**config.mk**
```make
export PLATFORM = ihp-sg13g2
export DESIGN_NAME = fp_mult_arbiter
export DESIGN_NICKNAME = d
export VERILOG_FILES = /design/src/rtl/fp_mult_arbiter.sv
export SDC_FILE = /design/constraint.sdc
export NUM_CORES = 1
export LEC_CHECK = 0
export ABC_CLOCK_PERIOD_IN_PS = 1600
export BUFFER_PORTS_ARGS = -buffer_cell sg13g2_buf_2
export CAP_MARGIN = 25
export CORE_AREA = 25 25 144 170
export DETAILED_ROUTE_END_ITERATION = 8
export DIE_AREA = 0 0 169 195
export PLACE_DENSITY = 0.82
export REMOVE_ABC_BUFFERS = 1
export SYNTH_ARGS = -nofsm -noshare
export SYNTH_HDL_FRONTEND = slang
export SYNTH_SLANG_ARGS = --single-unit
export TNS_END_PERCENT = 20
```
**constraint.sdc**
```tcl
create_clock -name clk -period 1.6 [get_ports clk]
set_input_delay 0.24 -clock clk [delete_from_list [all_inputs] [get_ports clk]]
set_output_delay 0.24 -clock clk [all_outputs]
set_load 0.005 [all_outputs]
```
**src/rtl/fp_mult_arbiter.sv**
```systemverilog
// Round-robin front end sharing one pipelined fp_mult between N_REQ requesters.
// A {valid, id} tag rides alongside each operation so the product returns to its issuer.
module fp_mult_arbiter #(
  parameter int N_REQ       = 4,
  parameter int MUL_LATENCY = 3
) (
  input  logic                  clk,
  input  logic                  reset,
  input  logic                  clk_en,
  input  logic [N_REQ-1:0]      req,
  input  logic [32*N_REQ-1:0]   req_a,
  input  logic [32*N_REQ-1:0]   req_b,
  output logic [N_REQ-1:0]      gnt,
  output logic [31:0]           mul_a,
  output logic [31:0]           mul_b,
  input  logic [31:0]           mul_q,
  output logic [N_REQ-1:0]      rsp_valid,
  output logic [31:0]           rsp_q,
  output logic                  busy
);

  localparam int PW = (N_REQ > 1) ? $clog2(N_REQ) : 1;

  logic [PW-1:0] ptr_q;
  logic [PW-1:0] ptr_d;
  logic          found;
  logic [PW-1:0] gnt_idx;
  logic          rsp_fire;

  logic          vld_q [MUL_LATENCY];
  logic          vld_d [MUL_LATENCY];
  logic [PW-1:0] id_q  [MUL_LATENCY];
  logic [PW-1:0] id_d  [MUL_LATENCY];

  // (base + off) mod N_REQ; off never exceeds N_REQ, so one subtraction is enough.
  function automatic logic [PW-1:0] wrap_add(input logic [PW-1:0] base, input int off);
    int s;
    s = int'(base) + off;
    if (s >= N_REQ) s = s - N_REQ;
    return s[PW-1:0];
  endfunction

  always_comb begin
    found   = 1'b0;
    gnt_idx = '0;
    if (clk_en && !reset) begin
      for (int k = 0; k < N_REQ; k++) begin
        if (!found && req[wrap_add(ptr_q, k)]) begin
          found   = 1'b1;
          gnt_idx = wrap_add(ptr_q, k);
        end
      end
    end
  end

  always_comb begin
    gnt   = '0;
    mul_a = '0;
    mul_b = '0;
    if (found) begin
      gnt[gnt_idx] = 1'b1;
      mul_a        = req_a[32*gnt_idx +: 32];
      mul_b        = req_b[32*gnt_idx +: 32];
    end
  end

  assign ptr_d = found ? wrap_add(gnt_idx, 1) : ptr_q;

  always_ff @(posedge clk) begin
    if (reset) ptr_q <= '0;
    else       ptr_q <= ptr_d;
  end

  // Tag stages advance only on enabled edges, in lockstep with fp_mult.
  generate
    for (genvar gi = 0; gi < MUL_LATENCY; gi++) begin : g_stage
      if (gi == 0) begin : g_head
        assign vld_d[gi] = found;
        assign id_d[gi]  = gnt_idx;
      end else begin : g_body
        assign vld_d[gi] = vld_q[gi-1];
        assign id_d[gi]  = id_q[gi-1];
      end

      always_ff @(posedge clk) begin
        if (reset) begin
          vld_q[gi] <= 1'b0;
          id_q[gi]  <= '0;
        end else if (clk_en) begin
          vld_q[gi] <= vld_d[gi];
          id_q[gi]  <= id_d[gi];
        end
      end
    end
  endgenerate

  assign rsp_fire = clk_en && !reset && vld_q[MUL_LATENCY-1];

  always_comb begin
    rsp_valid = '0;
    rsp_q     = '0;
    if (rsp_fire) begin
      rsp_valid[id_q[MUL_LATENCY-1]] = 1'b1;
      rsp_q                          = mul_q;
    end
  end

  always_comb begin
    busy = 1'b0;
    for (int k = 0; k < MUL_LATENCY; k++) busy = busy | vld_q[k];
  end

endmodule

```
==> Word-level counts from Yosys, hierarchy flattened <==
Memories as Yosys holds them, arrays and structs flattened.
Index checks and enable logic that the tools add are counted.
{ "totals": {"ramBits": 9, "out_inout_bits": 105, "register_bits": 2, "n_memories": 2, "romBits": 0, "latchBits": 0, "wordCells": 96, "inputBits": 295} }
{ "op_classes": {"shifts": 2, "n_reduce_logical": 11, "add_sub_neg": 9, "eq_ne": 0, "n_bitwise": 8, "n_div": 0, "n_mux": 50, "multipliers": 0, "n_lt_le_gt_ge": 13} }
{ "mem_list": {"columns": ["memory", "words", "width", "read_ports", "rd_ports_with_merged_regs", "write_ports", "line_no", "source"], "rows": [
  ["id_q", 3, 2, 3, 0, 3, "32", "logic [PW-1:0] id_q [MUL_LATENCY];"],
  ["vld_q", 3, 1, 3, 0, 3, "30", "logic vld_q [MUL_LATENCY];"]
]} }
{ "ops": {"columns": ["cell", "count"], "rows": [
  ["128-bit by 8-bit variable part select with 32-bit output", 2],
  ["32-bit two-way mux", 3],
  ["2-bit two-way mux", 17],
  ["1-bit two-way mux", 22],
  ["2-bit by 3-bit < comparator with 1-bit output (second input constant)", 6],
  ["3-bit greater-or-equal comparator (second input constant)", 4],
  ["2-bit by 1-bit subtractor with 2-bit output (second input constant)", 5],
  ["1-bit binary-select mux with 2-bit select", 4],
  ["4-bit two-way mux", 2],
  ["1-bit bitwise OR", 8],
  ["1-bit logical AND", 7],
  ["2-bit by 1-bit adder with 3-bit output (second input constant)", 2],
  ["2-bit by 2-bit adder with 3-bit output (second input constant)", 2],
  ["1-bit demux with 2-bit select", 2],
  ["2-bit by 1-bit greater-or-equal comparator with 1-bit output (second input constant)", 2],
  ["1-bit zero test", 4],
  ["2-bit by 3-bit greater-or-equal comparator with 1-bit output (second input constant)", 1]
]} }

==> Longest topological paths before layout <==
Gate-level depths: netlist of the first run.
{ "depth": {"depth_word": 24, "depth_mapped": 8, "ltp_nobuf": 5} }

==> Worst setup path before layout of the first run <==
OpenSTA, ideal clock, no wires.
{ "synth_path": {"kind": "input-to-output", "start": "input port req[2]", "end": "output port mul_a[0]", "path_slack_ns": 0.383, "cell_stages": 8, "path_buffers": 3, "arrival_time_ns": 0.977, "required_ns": 1.360, "path_cell_list": "nor2b_1 > a221oi_1 > or2_1 > buf_8 > buf_16 > buf_8 > nand4_1 > nand4_1"} }
{ "synth_between": {"elab_chain_len": 18, "elab_cells_between_ends": 29, "classes_between": "1 x shift; 22 x mux; 6 x reduce/logical"} }
{ "synth_rtl": {"columns": ["element", "line_no", "source"], "rows": [
  ["from (decl)", "10", "input logic [N_REQ-1:0] req,"],
  ["1-bit binary-select mux with 2-bit select", "48", "if (!found && req[wrap_add(ptr_q, k)]) begin"],
  ["1-bit two-way mux (not written as such)", "48", null],
  ["1-bit two-way mux", "48", null],
  ["1-bit two-way mux", "46", "if (clk_en && !reset) begin"],
  ["1-bit zero test", "48", null],
  ["1-bit logical AND", "48", null],
  ["1-bit two-way mux", "48", null],
  ["1-bit two-way mux", "46", null],
  ["(+2 left out)", null, null],
  ["1-bit two-way mux", "48", null],
  ["1-bit two-way mux", "46", null],
  ["1-bit zero test", "48", null],
  ["1-bit logical AND", "48", null],
  ["2-bit two-way mux", "48", null],
  ["2-bit two-way mux", "46", null],
  ["128-bit by 8-bit variable part select with 32-bit output", "62", "mul_a = req_a[32*gnt_idx +: 32];"],
  ["32-bit two-way mux *", "60", "if (found) begin"],
  ["to (decl)", "14", "output logic [31:0] mul_a,"]
]} }
Every way passes the cells marked *; elsewhere a longest branch is shown, timed or not. The select of a mux whose other input is x is not followed.

==> Worst setup path in the final report of the first run <==
{ "layout_path": {"start": "register ptr_q[1]", "end": "output port mul_b[4]"} }
{ "layout_between": {"elab_chain_len": 21, "elab_cells_between_ends": 48, "classes_between": "7 x add/sub; 4 x order compare; 1 x shift; 30 x mux; 6 x reduce/logical"} }
{ "layout_rtl": {"columns": ["element", "line_no", "source"], "rows": [
  ["from (decl)", "24", "logic [PW-1:0] ptr_q;"],
  ["from (signal assigned)", "71", "else ptr_q <= ptr_d;"],
  ["2-bit by 3-bit greater-or-equal comparator with 1-bit output or 2-bit by 1-bit subtractor with 2-bit output (tied branches)", "39", "if (s >= N_REQ) s = s - N_REQ;"],
  ["2-bit two-way mux", "39", null],
  ["2-bit two-way mux", "46", null],
  ["1-bit binary-select mux with 2-bit select", "48", null],
  ["1-bit two-way mux (not written as such)", "48", null],
  ["1-bit two-way mux", "48", null],
  ["1-bit two-way mux", "46", null],
  ["1-bit zero test", "48", null],
  ["(+5 left out)", null, null],
  ["1-bit two-way mux", "48", null],
  ["1-bit two-way mux", "46", null],
  ["1-bit zero test", "48", null],
  ["1-bit logical AND", "48", null],
  ["2-bit two-way mux", "48", null],
  ["2-bit two-way mux", "46", null],
  ["128-bit by 8-bit variable part select with 32-bit output", "63", "mul_b = req_b[32*gnt_idx +: 32];"],
  ["32-bit two-way mux *", "60", null],
  ["to (decl)", "15", "output logic [31:0] mul_b,"]
]} }
Marked as above.

==> results of run 1 <==
[flip-flops by register name (all words and copies together) (netlist names)]
signal  flops
ptr_q       2
id_q        6
vld_q       3
[worst paths after layout]
| kind | start | end | depth (start not counted) |
|---|---|---|---|
| worst max-delay path | ptr_q[1] | mul_b[4] | 9 |
| worst min-delay path | id_q[0][1] | id_q[1][1] | 2 |
| worst max register to register | ptr_q[1] | ptr_q[1] | 7 |
| worst min register to register | id_q[0][1] | id_q[1][1] | 2 |
[cells in the mapped netlist (11+ instances only)]
library cell,count,area share (%)
sg13g2_nand2_1,12,1.3
sg13g2_buf_4,27,5.9
sg13g2_buf_8,40,14
sg13g2_buf_2,23,3.2
sg13g2_a21oi_1,12,1.6
sg13g2_nand2b_1,11,1.5
sg13g2_and2_1,33,4.5
sg13g2_dfrbpq_1,11,8.1
sg13g2_nand4_1,320,53
sg13g2_nor2_1,12,1.3
[power by group]
part           switching (W)  internal [W]
clock network      0.0000690      0.000140
registers         0.00000797      0.000393
logic               0.000780      0.000881
[metal layers]
layer / share of wire (%) / up-vias / GRT usage [%]
Metal5: 0.049 / - / 0
Metal4: 4.4 / 4 / 0.0134
Metal3: 43 / 296 / 18.5
Metal2: 52 / 3119 / 32.2
Metal1: - / 3175 / -
[metrics by stage]
step           setup TNS [ns]  util [%]  power, W
2_1_floorplan         -236.14         -  0.000899
3_3_place_gp                0      63.8   0.00187
3_5_place_dp           -0.575      64.1   0.00189
4_1_cts              -0.00187      64.9   0.00212
5_1_grt                 -2.12      66.9   0.00240
6_report              -0.0136      66.9   0.00227
[area by class of cell]
type / instances / area [um^2]
Multi-Input combinational cell: 417 / 4370
Clock inverter: 1 / 5.44
Inverter: 3 / 16.3
Fill cell: 905 / 5490
Tie cell: 11 / 79.8
Sequential cell: 11 / 541
Clock buffer: 3 / 70.8
Timing Repair Buffer: 583 / 6010
[repair_timing]
item                       4_1_cts  5_1_grt
gates resized for setup         13       49
setup endpoints to repair       57       63
hold endpoints to repair         0        0
setup buffers                    3        3
pin swaps                        5       96
[logic make-up after synthesis]
family | synth area share, %
xor+xnor | 0.219
other cells | 0.110
flops | 8.15
buf+inv | 26.0
simple gates | 63.4
compound gates | 2.14
[tightest hold or removal path: cells and delay by family, from the launching register on]
family          cells  cell delay (ns)
flops               1             0.17
simple gates        1             0.04
compound gates      1             0.05
==> impl_results.rst, run 1 <==
.. list-table::
   :header-rows: 1

   * - Metric
     - Value
   * - Setup clock skew after layout
     - approximately 0.0013 ns
   * - Post-Synthesis Cells
     - 528
   * - Mean instance size in the synthesized netlist
     - between 10 and 15 um^2
   * - Power density over the cells
     - about 200 mW/mm^2
   * - Highest fanout seen on the critical path
     - 8
   * - Metal3 wire length
     - 14200 um
   * - Cell count after placement
     - 1019
   * - Pre-Repair DR Iteration Count
     - 5
   * - Half-perimeter wire length after placement
     - 29100 um
   * - Worst vdd rail ir drop
     - around 6900 uV
   * - Die width
     - roughly 170 um
   * - Post-route cell area
     - about 0.011 mm^2
   * - Library cell contributing the largest single delay on the critical path
     - sg13g2_dfrbpq_2
   * - Routed length on Metal4
     - ~1400 um
   * - Total of hold buffers inserted after clock tree synthesis
     - 0
   * - Vias in the first global route
     - ~6k
   * - Crit share post-route
     - 101%
   * - Wire length of the first global-routing pass
     - 45900 um
   * - Time the worst path needs with I/O delays and setup
     - ~1.6 ns
   * - Class of the most critical setup path
     - flop to output pin
   * - Layout area overhead
     - 67.7%
   * - Cell row count
     - 37
   * - Total vias in the final route
     - 6594
   * - Post-route non-filler standard cell count
     - 1029
   * - Top Ports
     - 400
   * - CTS tree
     - done
   * - Wire per inst
     - 32.0 um
   * - Highest-count cells in the layout ignoring fill and taps
     - sg13g2_buf_2 (443), sg13g2_nand4_1 (320), sg13g2_buf_1 (76)
   * - Number of antenna violations at the first check in global routing
     - 0
   * - Main synth FF type
     - sg13g2_dfrbpq_1
   * - GR Overflow Total
     - 0
   * - Drt first-iter violations
     - 545
   * - Most frequent CP cell
     - sg13g2_nand4_1
   * - Buffers & Inverters on Critical Path
     - 4
   * - Critical path launch point type
     - flop
   * - Violations in the final reports
     - negative setup slack
   * - CP endpoint kind
     - output pin
   * - Synthesized area
     - 0.00662 mm^2
   * - Type of the most critical hold path
     - flop to flop
   * - Ratio of cells with drive above 1 in the final layout
     - between 50 and 60%
   * - Gr usage total
     - 12.3%
   * - DRC violations left
     - 0
   * - Category of cells accounting for the largest share of critical-path delay
     - simple AND/OR/NAND/NOR gates
   * - Count of clock tree sinks
     - 11
   * - Transition time of the tightest slew-check pin
     - roughly 0.17 ns
   * - Arrival time reported for the critical path endpoint
     - between 1 and 1.5 ns
   * - Number of nets in the layout
     - around 1.3k
   * - Data required time at the worst endpoint
     - 1.36 ns
   * - Clock Root Buffer
     - sg13g2_buf_8
   * - Floorplan core area
     - about 0.017 mm^2
   * - Overall die height
     - 195 um
   * - Area after DPL
     - 0.0106 mm^2
   * - Longest individual stage delay on the worst path
     - 0.21 ns
   * - Highest clock rate
     - 620 MHz
   * - Number of synthesis warnings
     - 1
   * - Sum of routed wire length over all layers
     - 32900 um
   * - TAP cells
     - 0
   * - Hold Violations, Final
     - 0
   * - Commonest non-fill, non-tap cell in the layout
     - sg13g2_buf_2
   * - Ant diodes
     - 0
   * - Reg-to-reg setup timing slack
     - about 0.50 ns
   * - Via count normalized by instance count
     - 6.41
   * - Max-cap violations
     - 0
   * - Final hold slack
     - about 0.3 ns
   * - Starting density of the core
     - 39.9%
   * - Least setup slack across all paths after layout
     - -0.0136 ns
   * - Clock H-tree levels
     - 1
   * - Largest net degree at the start of global routing
     - 9
   * - Leak pwr
     - 437 nW
   * - Wire length on Metal2
     - 17300 um
   * - Final max-slew violation count
     - 0
   * - Cell-by-cell listing of the critical path
     - nand2b_1 -> a21oi_1 -> nor3_2 -> buf_8 -> buf_1 -> buf_4 -> nand4_1 -> nand4_1 -> buf_2
   * - Number of storage elements in the synthesis netlist
     - 11
   * - Post-synth cell types
     - 24
   * - Post-route ant nets
     - 0
   * - Relative slew slack
     - 93.3%
   * - Skew-Pair Late Insertion Delay
     - 0.13 ns
   * - Run status
     - complete, but fails checks
   * - Setup repair after global routing missed its margin
     - true
   * - Number of CTS-inserted buffers
     - 3
   * - Dpl ws
     - -0.0818 ns
   * - Global placer's final weighted congestion
     - 0.683
   * - Clock-pin transition on the worst setup and hold timing paths
     - 0.03 ns
   * - Number of max-fanout violations in the final report
     - 0
   * - Number of failing setup endpoints in the final timing report
     - 1
   * - Fraction of the yosys area taken by sequential cells
     - 8.15%
   * - DIE AREA
     - 0.0330 mm^2
   * - Max clock buf depth
     - 2
   * - PortBufs
     - 399
Power figures use the tool's default switching activity.
==> run 2: changes to the inputs <==
--- a/config.mk
+++ b/config.mk
@@ -9,6 +9,7 @@
 export BUFFER_PORTS_ARGS = -buffer_cell sg13g2_buf_2
 export CAP_MARGIN = 25
 export CORE_AREA = 25 25 144 170
+export CTS_BUF_LIST = sg13g2_buf_16
 export DETAILED_ROUTE_END_ITERATION = 8
 export DIE_AREA = 0 0 169 195
 export PLACE_DENSITY = 0.82
==> run 2 against run 1 <==
  * Setup slack gained 0.013 ns
  * Combinational power about the same
  * Non-clock buffer count increased by 1
  * The flow still finishes with violations (negative setup slack)
  * Sequential cell count did not move
==> impl_results.rst, run 2 (synthesized netlist as in run 1, its figures left out) <==
.. list-table::
   :header-rows: 1

   * - Metric
     - Value
   * - Number of failing setup endpoints in the final timing report
     - 1
   * - Dpl ws
     - -0.0818 ns
   * - Highest clock rate
     - 625 MHz
   * - Run status
     - complete, but fails checks
   * - Largest net degree at the start of global routing
     - 9
   * - Drt first-iter violations
     - slightly below 600
   * - Wire per inst
     - 32.4 um
   * - Skew-Pair Late Insertion Delay
     - 0.12 ns
   * - DIE AREA
     - 0.0330 mm^2
   * - Ant diodes
     - 0
   * - Pre-Repair DR Iteration Count
     - 5
   * - Wire length of the first global-routing pass
     - 46400 um
   * - Clock Root Buffer
     - sg13g2_buf_16
   * - Layout area overhead
     - 69.6%
   * - Transition time of the tightest slew-check pin
     - 0.167 ns
   * - Count of clock tree sinks
     - 11
   * - Area after DPL
     - approximately 0.011 mm^2
   * - Type of the most critical hold path
     - flop to flop
   * - Number of CTS-inserted buffers
     - 3
   * - Number of max-fanout violations in the final report
     - 0
   * - Die width
     - 169 um
   * - Time the worst path needs with I/O delays and setup
     - 1.60 ns
   * - Leak pwr
     - 434 nW
   * - Least setup slack across all paths after layout
     - -0.000357 ns
   * - Registers with the most flip-flops
     - id_q: 6 flops, vld_q: 3 flops, ptr_q: 2 flops
   * - Category of cells accounting for the largest share of critical-path delay
     - simple AND/OR/NAND/NOR gates
   * - Highest fanout seen on the critical path
     - 8
   * - Commonest non-fill, non-tap cell in the layout
     - sg13g2_buf_2
   * - Longest individual stage delay on the worst path
     - 0.21 ns
   * - Worst vdd rail ir drop
     - 6930 uV
   * - GR Overflow Total
     - 0
   * - Class of the most critical setup path
     - flop to output pin
   * - DRC violations left
     - 0
   * - Ratio of cells with drive above 1 in the final layout
     - 50.5%
   * - Largest register FFs
     - 6
   * - Cell row count
     - 37
   * - PortBufs
     - 399
   * - Post-route cell area
     - about 0.011 mm^2
   * - Total of hold buffers inserted after clock tree synthesis
     - 0
   * - Highest-count cells in the layout ignoring fill and taps
     - sg13g2_buf_2 (445), sg13g2_nand4_1 (320), sg13g2_buf_1 (73)
   * - Most frequent CP cell
     - sg13g2_nand4_1
   * - Power density over the cells
     - 217 mW/mm^2
   * - Cell-by-cell listing of the critical path
     - nand2b_1 -> a21oi_1 -> nor3_2 -> buf_8 -> buf_1 -> buf_4 -> nand4_1 -> nand4_1 -> buf_2
   * - Starting density of the core
     - between 30% and 40%
   * - Relative slew slack
     - 93.3%
   * - Hold Violations, Final
     - 0
   * - Setup repair after global routing missed its margin
     - true
   * - Final hold slack
     - 0.291 ns
   * - Number of antenna violations at the first check in global routing
     - 0
   * - Floorplan core area
     - 0.0166 mm^2
   * - Setup clock skew after layout
     - 0.000518 ns
   * - Post-route ant nets
     - 0
   * - Critical path launch point type
     - flop
   * - Via count normalized by instance count
     - roughly 6.4
   * - Vias in the first global route
     - 6041
   * - Arrival time reported for the critical path endpoint
     - 1.36 ns
   * - Library cell contributing the largest single delay on the critical path
     - sg13g2_dfrbpq_2
   * - Number of nets in the layout
     - 1326
   * - Overall die height
     - roughly 200 um
   * - Half-perimeter wire length after placement
     - 29100 um
   * - CP endpoint kind
     - output pin
   * - Final max-slew violation count
     - 0
   * - Sum of routed wire length over all layers
     - 33400 um
   * - Buffers & Inverters on Critical Path
     - 4
   * - TAP cells
     - 0
   * - Global placer's final weighted congestion
     - 0.683
   * - Data required time at the worst endpoint
     - between 1 and 1.5 ns
   * - CTS tree
     - done
   * - Gr usage total
     - about an eighth
   * - Clock H-tree levels
     - 1
   * - Violations in the final reports
     - negative setup slack
   * - Crit share post-route
     - 100%
   * - Max clock buf depth
     - 2
   * - Register with the most flip-flops
     - id_q
   * - Setup Total Neg Slack
     - -0.000357 ns
   * - Total vias in the final route
     - 6582
   * - Top Ports
     - 400
   * - Max-cap violations
     - 0
   * - Clock-pin transition on the worst setup and hold timing paths
     - around 0.020 ns
-- run 2: changes by cell type in the layout (fill, tap and decap cells not counted) --
cell	delta
sg13g2_buf_1	-3
sg13g2_buf_16	+5
sg13g2_buf_2	+2
sg13g2_buf_4	+3
sg13g2_buf_8	-6
-- run 2: worst paths after layout --
kind,slack (ns),endpoint,depth (start not counted),from
worst max-delay path,-0.0004,mul_b[4],9,ptr_q[1]
worst min-delay path,0.29,id_q[1][1],2,id_q[0][1]
worst max register to register,0.49,ptr_q[1],7,ptr_q[1]
worst min register to register,0.29,id_q[1][1],2,id_q[0][1]
-- run 2: worst register-to-register path: stages, from the launching register on --
cell and delay [ns]:
sg13g2_dfrbpq_2 0.21, sg13g2_nand2_2 0.06, sg13g2_a221oi_1 0.17, sg13g2_nor2_1 0.10
sg13g2_buf_8 0.10, sg13g2_buf_1 0.14, sg13g2_xnor2_1 0.12, sg13g2_o21ai_1 0.07
-- run 2: layer usage --
layer	track usage [%]	part of all wire [%]	wire [um]	vias up
Metal5	0	0.048	16	-
Metal4	0.107	4.1	1370	4
Metal3	18.6	43	14300	305
Metal2	32.6	53	17700	3104
Metal1	-	-	-	3169
-- run 2: timing repair --
item                                    in CTS  in global routing
pin swaps                                    5                 96
endpoints found under the setup margin      60                 63
endpoints found under the hold margin        0                  0
setup buffers                                4                  3
resized for setup                           15                 51
-- run 2: report_power, final --
part | switching, W | internal (W)
registers | 0.00000836 | 0.000394
clock network | 0.0000831 | 0.000274
logic | 0.000786 | 0.000887
total | 0.000877 | 0.00156
-- run 2: final cells by class --
cell class	count	area, um^2
timing repair buffer	584	6070
fill	888	5360
multi-input combinational	417	4370
sequential	11	541
clock buffer	3	136
tie	11	79.8
inverter	3	16.3
clock inverter	1	5.44
-- run 2: through the flow --
stage	total power [W]	std cells	utilization, %
floorplan	0.000899	442	-
global placement	0.00187	1014	63.8
detailed placement	0.00189	1019	64.1
CTS	0.00228	1027	65.6
global route	0.00256	1030	67.7
finish	0.00243	1030	67.7
==> run 3: changes to the inputs <==
--- a/config.mk
+++ b/config.mk
@@ -14,6 +14,7 @@
 export DIE_AREA = 0 0 169 195
 export PLACE_DENSITY = 0.82
 export REMOVE_ABC_BUFFERS = 1
+export SKIP_LAST_GASP = 1
 export SYNTH_ARGS = -nofsm -noshare
 export SYNTH_HDL_FRONTEND = slang
 export SYNTH_SLANG_ARGS = --single-unit
==> run 3 against run 2 <==
  * The run still ends with negative setup slack unresolved
  * Cell area grew 0.16%
  * Critical path depth up 1
  * Sequential cell count unchanged
  * Maximum frequency shrank 0.57%
  * Power grew 0.25%
  * Combinational power barely moved
  * Critical endpoint is now mul_b[29]
  * Largest cell class unchanged
==> impl_results.rst, run 3 (synthesized netlist as in run 1, its figures left out) <==
.. list-table::
   :header-rows: 1

   * - Metric
     - Value
   * - Overall die height
     - ~200 um
   * - Crit share post-route
     - 101%
   * - Metal3 wire length
     - 14300 um
   * - Routed length on Metal4
     - 1450 um
   * - Skew-Pair Late Insertion Delay
     - around 0.12 ns
   * - Count of clock tree sinks
     - 11
   * - Total of hold buffers inserted after clock tree synthesis
     - 0
   * - Number of CTS-inserted buffers
     - 3
   * - Wire length on Metal2
     - 17800 um
   * - Number of max-fanout violations in the final report
     - 0
   * - Largest register FFs
     - 6
   * - Gr usage total
     - 12.4%
   * - Drt first-iter violations
     - 567
   * - Violations in the final reports
     - negative setup slack
   * - Post-layout utilization of the core
     - 67.8%
   * - Post-route ant nets
     - 0
   * - Type of the most critical hold path
     - flop to flop
   * - Category of cells accounting for the largest share of critical-path delay
     - simple AND/OR/NAND/NOR gates
   * - Clock-pin transition on the worst setup and hold timing paths
     - 0.02 ns
   * - Highest fanout seen on the critical path
     - 8
   * - Commonest non-fill, non-tap cell in the layout
     - sg13g2_buf_2
   * - Worst vdd rail ir drop
     - 7070 uV
   * - Registers with the most flip-flops
     - id_q: 6 flops, vld_q: 3 flops, ptr_q: 2 flops
   * - Class of the most critical setup path
     - flop to output pin
   * - Time the worst path needs with I/O delays and setup
     - 1.61 ns
   * - Number of failing setup endpoints in the final timing report
     - 1
   * - Wire length of the first global-routing pass
     - 46300 um
   * - DRC violations left
     - 0
   * - DIE AREA
     - approximately 0.033 mm^2
   * - CP endpoint kind
     - output pin
   * - Run status
     - complete, but fails checks
   * - Largest net degree at the start of global routing
     - 9
   * - Transition time of the tightest slew-check pin
     - 0.171 ns
   * - Clock H-tree levels
     - 1
   * - Cell-by-cell listing of the critical path
     - nand2_2 -> a221oi_1 -> or2_1 -> buf_2 -> buf_8 -> buf_16 -> buf_8 -> nand4_1 -> nand4_1 -> buf_2
   * - Vias in the first global route
     - just over 6k
   * - Highest-count cells in the layout ignoring fill and taps
     - sg13g2_buf_2 (436), sg13g2_nand4_1 (320), sg13g2_buf_1 (84)
   * - Critical path launch point type
     - flop
   * - Design Power
     - 0.00244 W
   * - Setup repair after global routing missed its margin
     - true
   * - Highest clock rate
     - 621 MHz
   * - Leak pwr
     - 435 nW
   * - PortBufs
     - 399
   * - Ratio of cells with drive above 1 in the final layout
     - approximately 50%
   * - Longest individual stage delay on the worst path
     - between 0.2 and 0.25 ns
   * - Arrival time reported for the critical path endpoint
     - 1.37 ns
   * - Ant diodes
     - 0
   * - Pre-Repair DR Iteration Count
     - 5
   * - Starting density of the core
     - around two fifths
   * - Via count normalized by instance count
     - 6.40
   * - Global placer's final weighted congestion
     - roughly 0.7
   * - Half-perimeter wire length after placement
     - 29100 um
   * - CTS tree
     - done
   * - Hold Violations, Final
     - 0
   * - Cell row count
     - 37
   * - Sum of routed wire length over all layers
     - 33500 um
   * - Max clock buf depth
     - 2
   * - GR Overflow Total
     - 0
   * - Wire per inst
     - between 30 and 40 um
   * - Least setup slack across all paths after layout
     - -0.00950 ns
   * - Setup clock skew after layout
     - ~0.00053 ns
   * - Layout area overhead
     - 69.9%
   * - Relative slew slack
     - between 90% and 100%
   * - Register with the most flip-flops
     - id_q
   * - Final max-slew violation count
     - 0
   * - Data required time at the worst endpoint
     - 1.36 ns
   * - TAP cells
     - 0
   * - Power density over the cells
     - 217 mW/mm^2
   * - Max layer used
     - Metal5
   * - Total vias in the final route
     - between 6k and 7k
   * - Library cell contributing the largest single delay on the critical path
     - sg13g2_dfrbpq_2
   * - Number of nets in the layout
     - around 1.3k
   * - Floorplan core area
     - ~0.017 mm^2
   * - Die width
     - 169 um
   * - Buffers & Inverters on Critical Path
     - 5
   * - Number of antenna violations at the first check in global routing
     - 0
   * - Top Ports
     - 400
   * - Max-cap violations
     - 0
   * - Clock Root Buffer
     - sg13g2_buf_16
[run 3: cell types whose count changed in the layout (fill, tap and decap cells not counted)]
cell	previous run	this run
sg13g2_buf_8	43	45
sg13g2_dfrbpq_1	10	9
sg13g2_nor2b_1	3	2
sg13g2_nor2b_2	2	3
sg13g2_a21oi_1	12	10
sg13g2_buf_1	73	84
sg13g2_dfrbpq_2	1	2
sg13g2_a21oi_2	0	2
sg13g2_buf_4	18	15
sg13g2_buf_2	445	436
[run 3: timing repair]
action | in CTS | in global routing
resized for setup | 12 | 47
endpoints found under the setup margin | 60 | 63
pin swaps | 5 | 49
setup buffers | 4 | 4
[run 3: final cells by class]
type / count / area (um^2)
multi-input combinational: 417 / 4390
inverter: 3 / 16.3
fill: 881 / 5340
clock buffer: 3 / 136
tie: 11 / 79.8
sequential: 11 / 543
timing repair buffer: 585 / 6070
clock inverter: 1 / 5.44
[run 3: power breakdown]
part	switching (W)	internal, W
registers	0.00000880	0.000394
clock network	0.0000840	0.000274
logic	0.000790	0.000888
total	0.000883	0.00156
[run 3: worst paths after layout]
check                   from          to  slack, ns  cells past startpoint
hold reg to reg   id_q[0][1]  id_q[1][1]       0.29                      2
setup / recovery    ptr_q[1]   mul_b[29]      -0.01                     10
setup reg to reg    ptr_q[1]    ptr_q[1]       0.50                      7
hold / removal    id_q[0][1]  id_q[1][1]       0.29                      2
[run 3: metal layers]
| layer | track usage [%] | vias to the layer above |
|---|---|---|
| Metal1 | - | 3176 |
| Metal2 | 32.6 | 3105 |
| Metal3 | 18.6 | 313 |
| Metal4 | 0.107 | 2 |
| Metal5 | 0 | - |
[run 3: tightest hold or removal path: stages (launching register included)]
cell	delay (ns)
sg13g2_dfrbpq_1	0.17
sg13g2_nand2_1	0.04
sg13g2_a21oi_1	0.05
[run 3: per-stage QoR]
stage | instances | worst slack (ns) | area (um^2) | setup TNS (ns) | hold slack, ns
finish | 1031 | -0.00950 | 11200 | -0.00950 | 0.292
global route | 1031 | -0.0867 | 11200 | -2.36 | 0.305
CTS | 1027 | -0.0476 | 10900 | -0.0673 | 0.291
detailed placement | 1019 | -0.0818 | 10600 | -0.575 | 0.284
global placement | 1014 | 0.0461 | 10600 | 0 | 0.275
floorplan | 442 | -3.38 | 4990 | -236.14 | 0.264
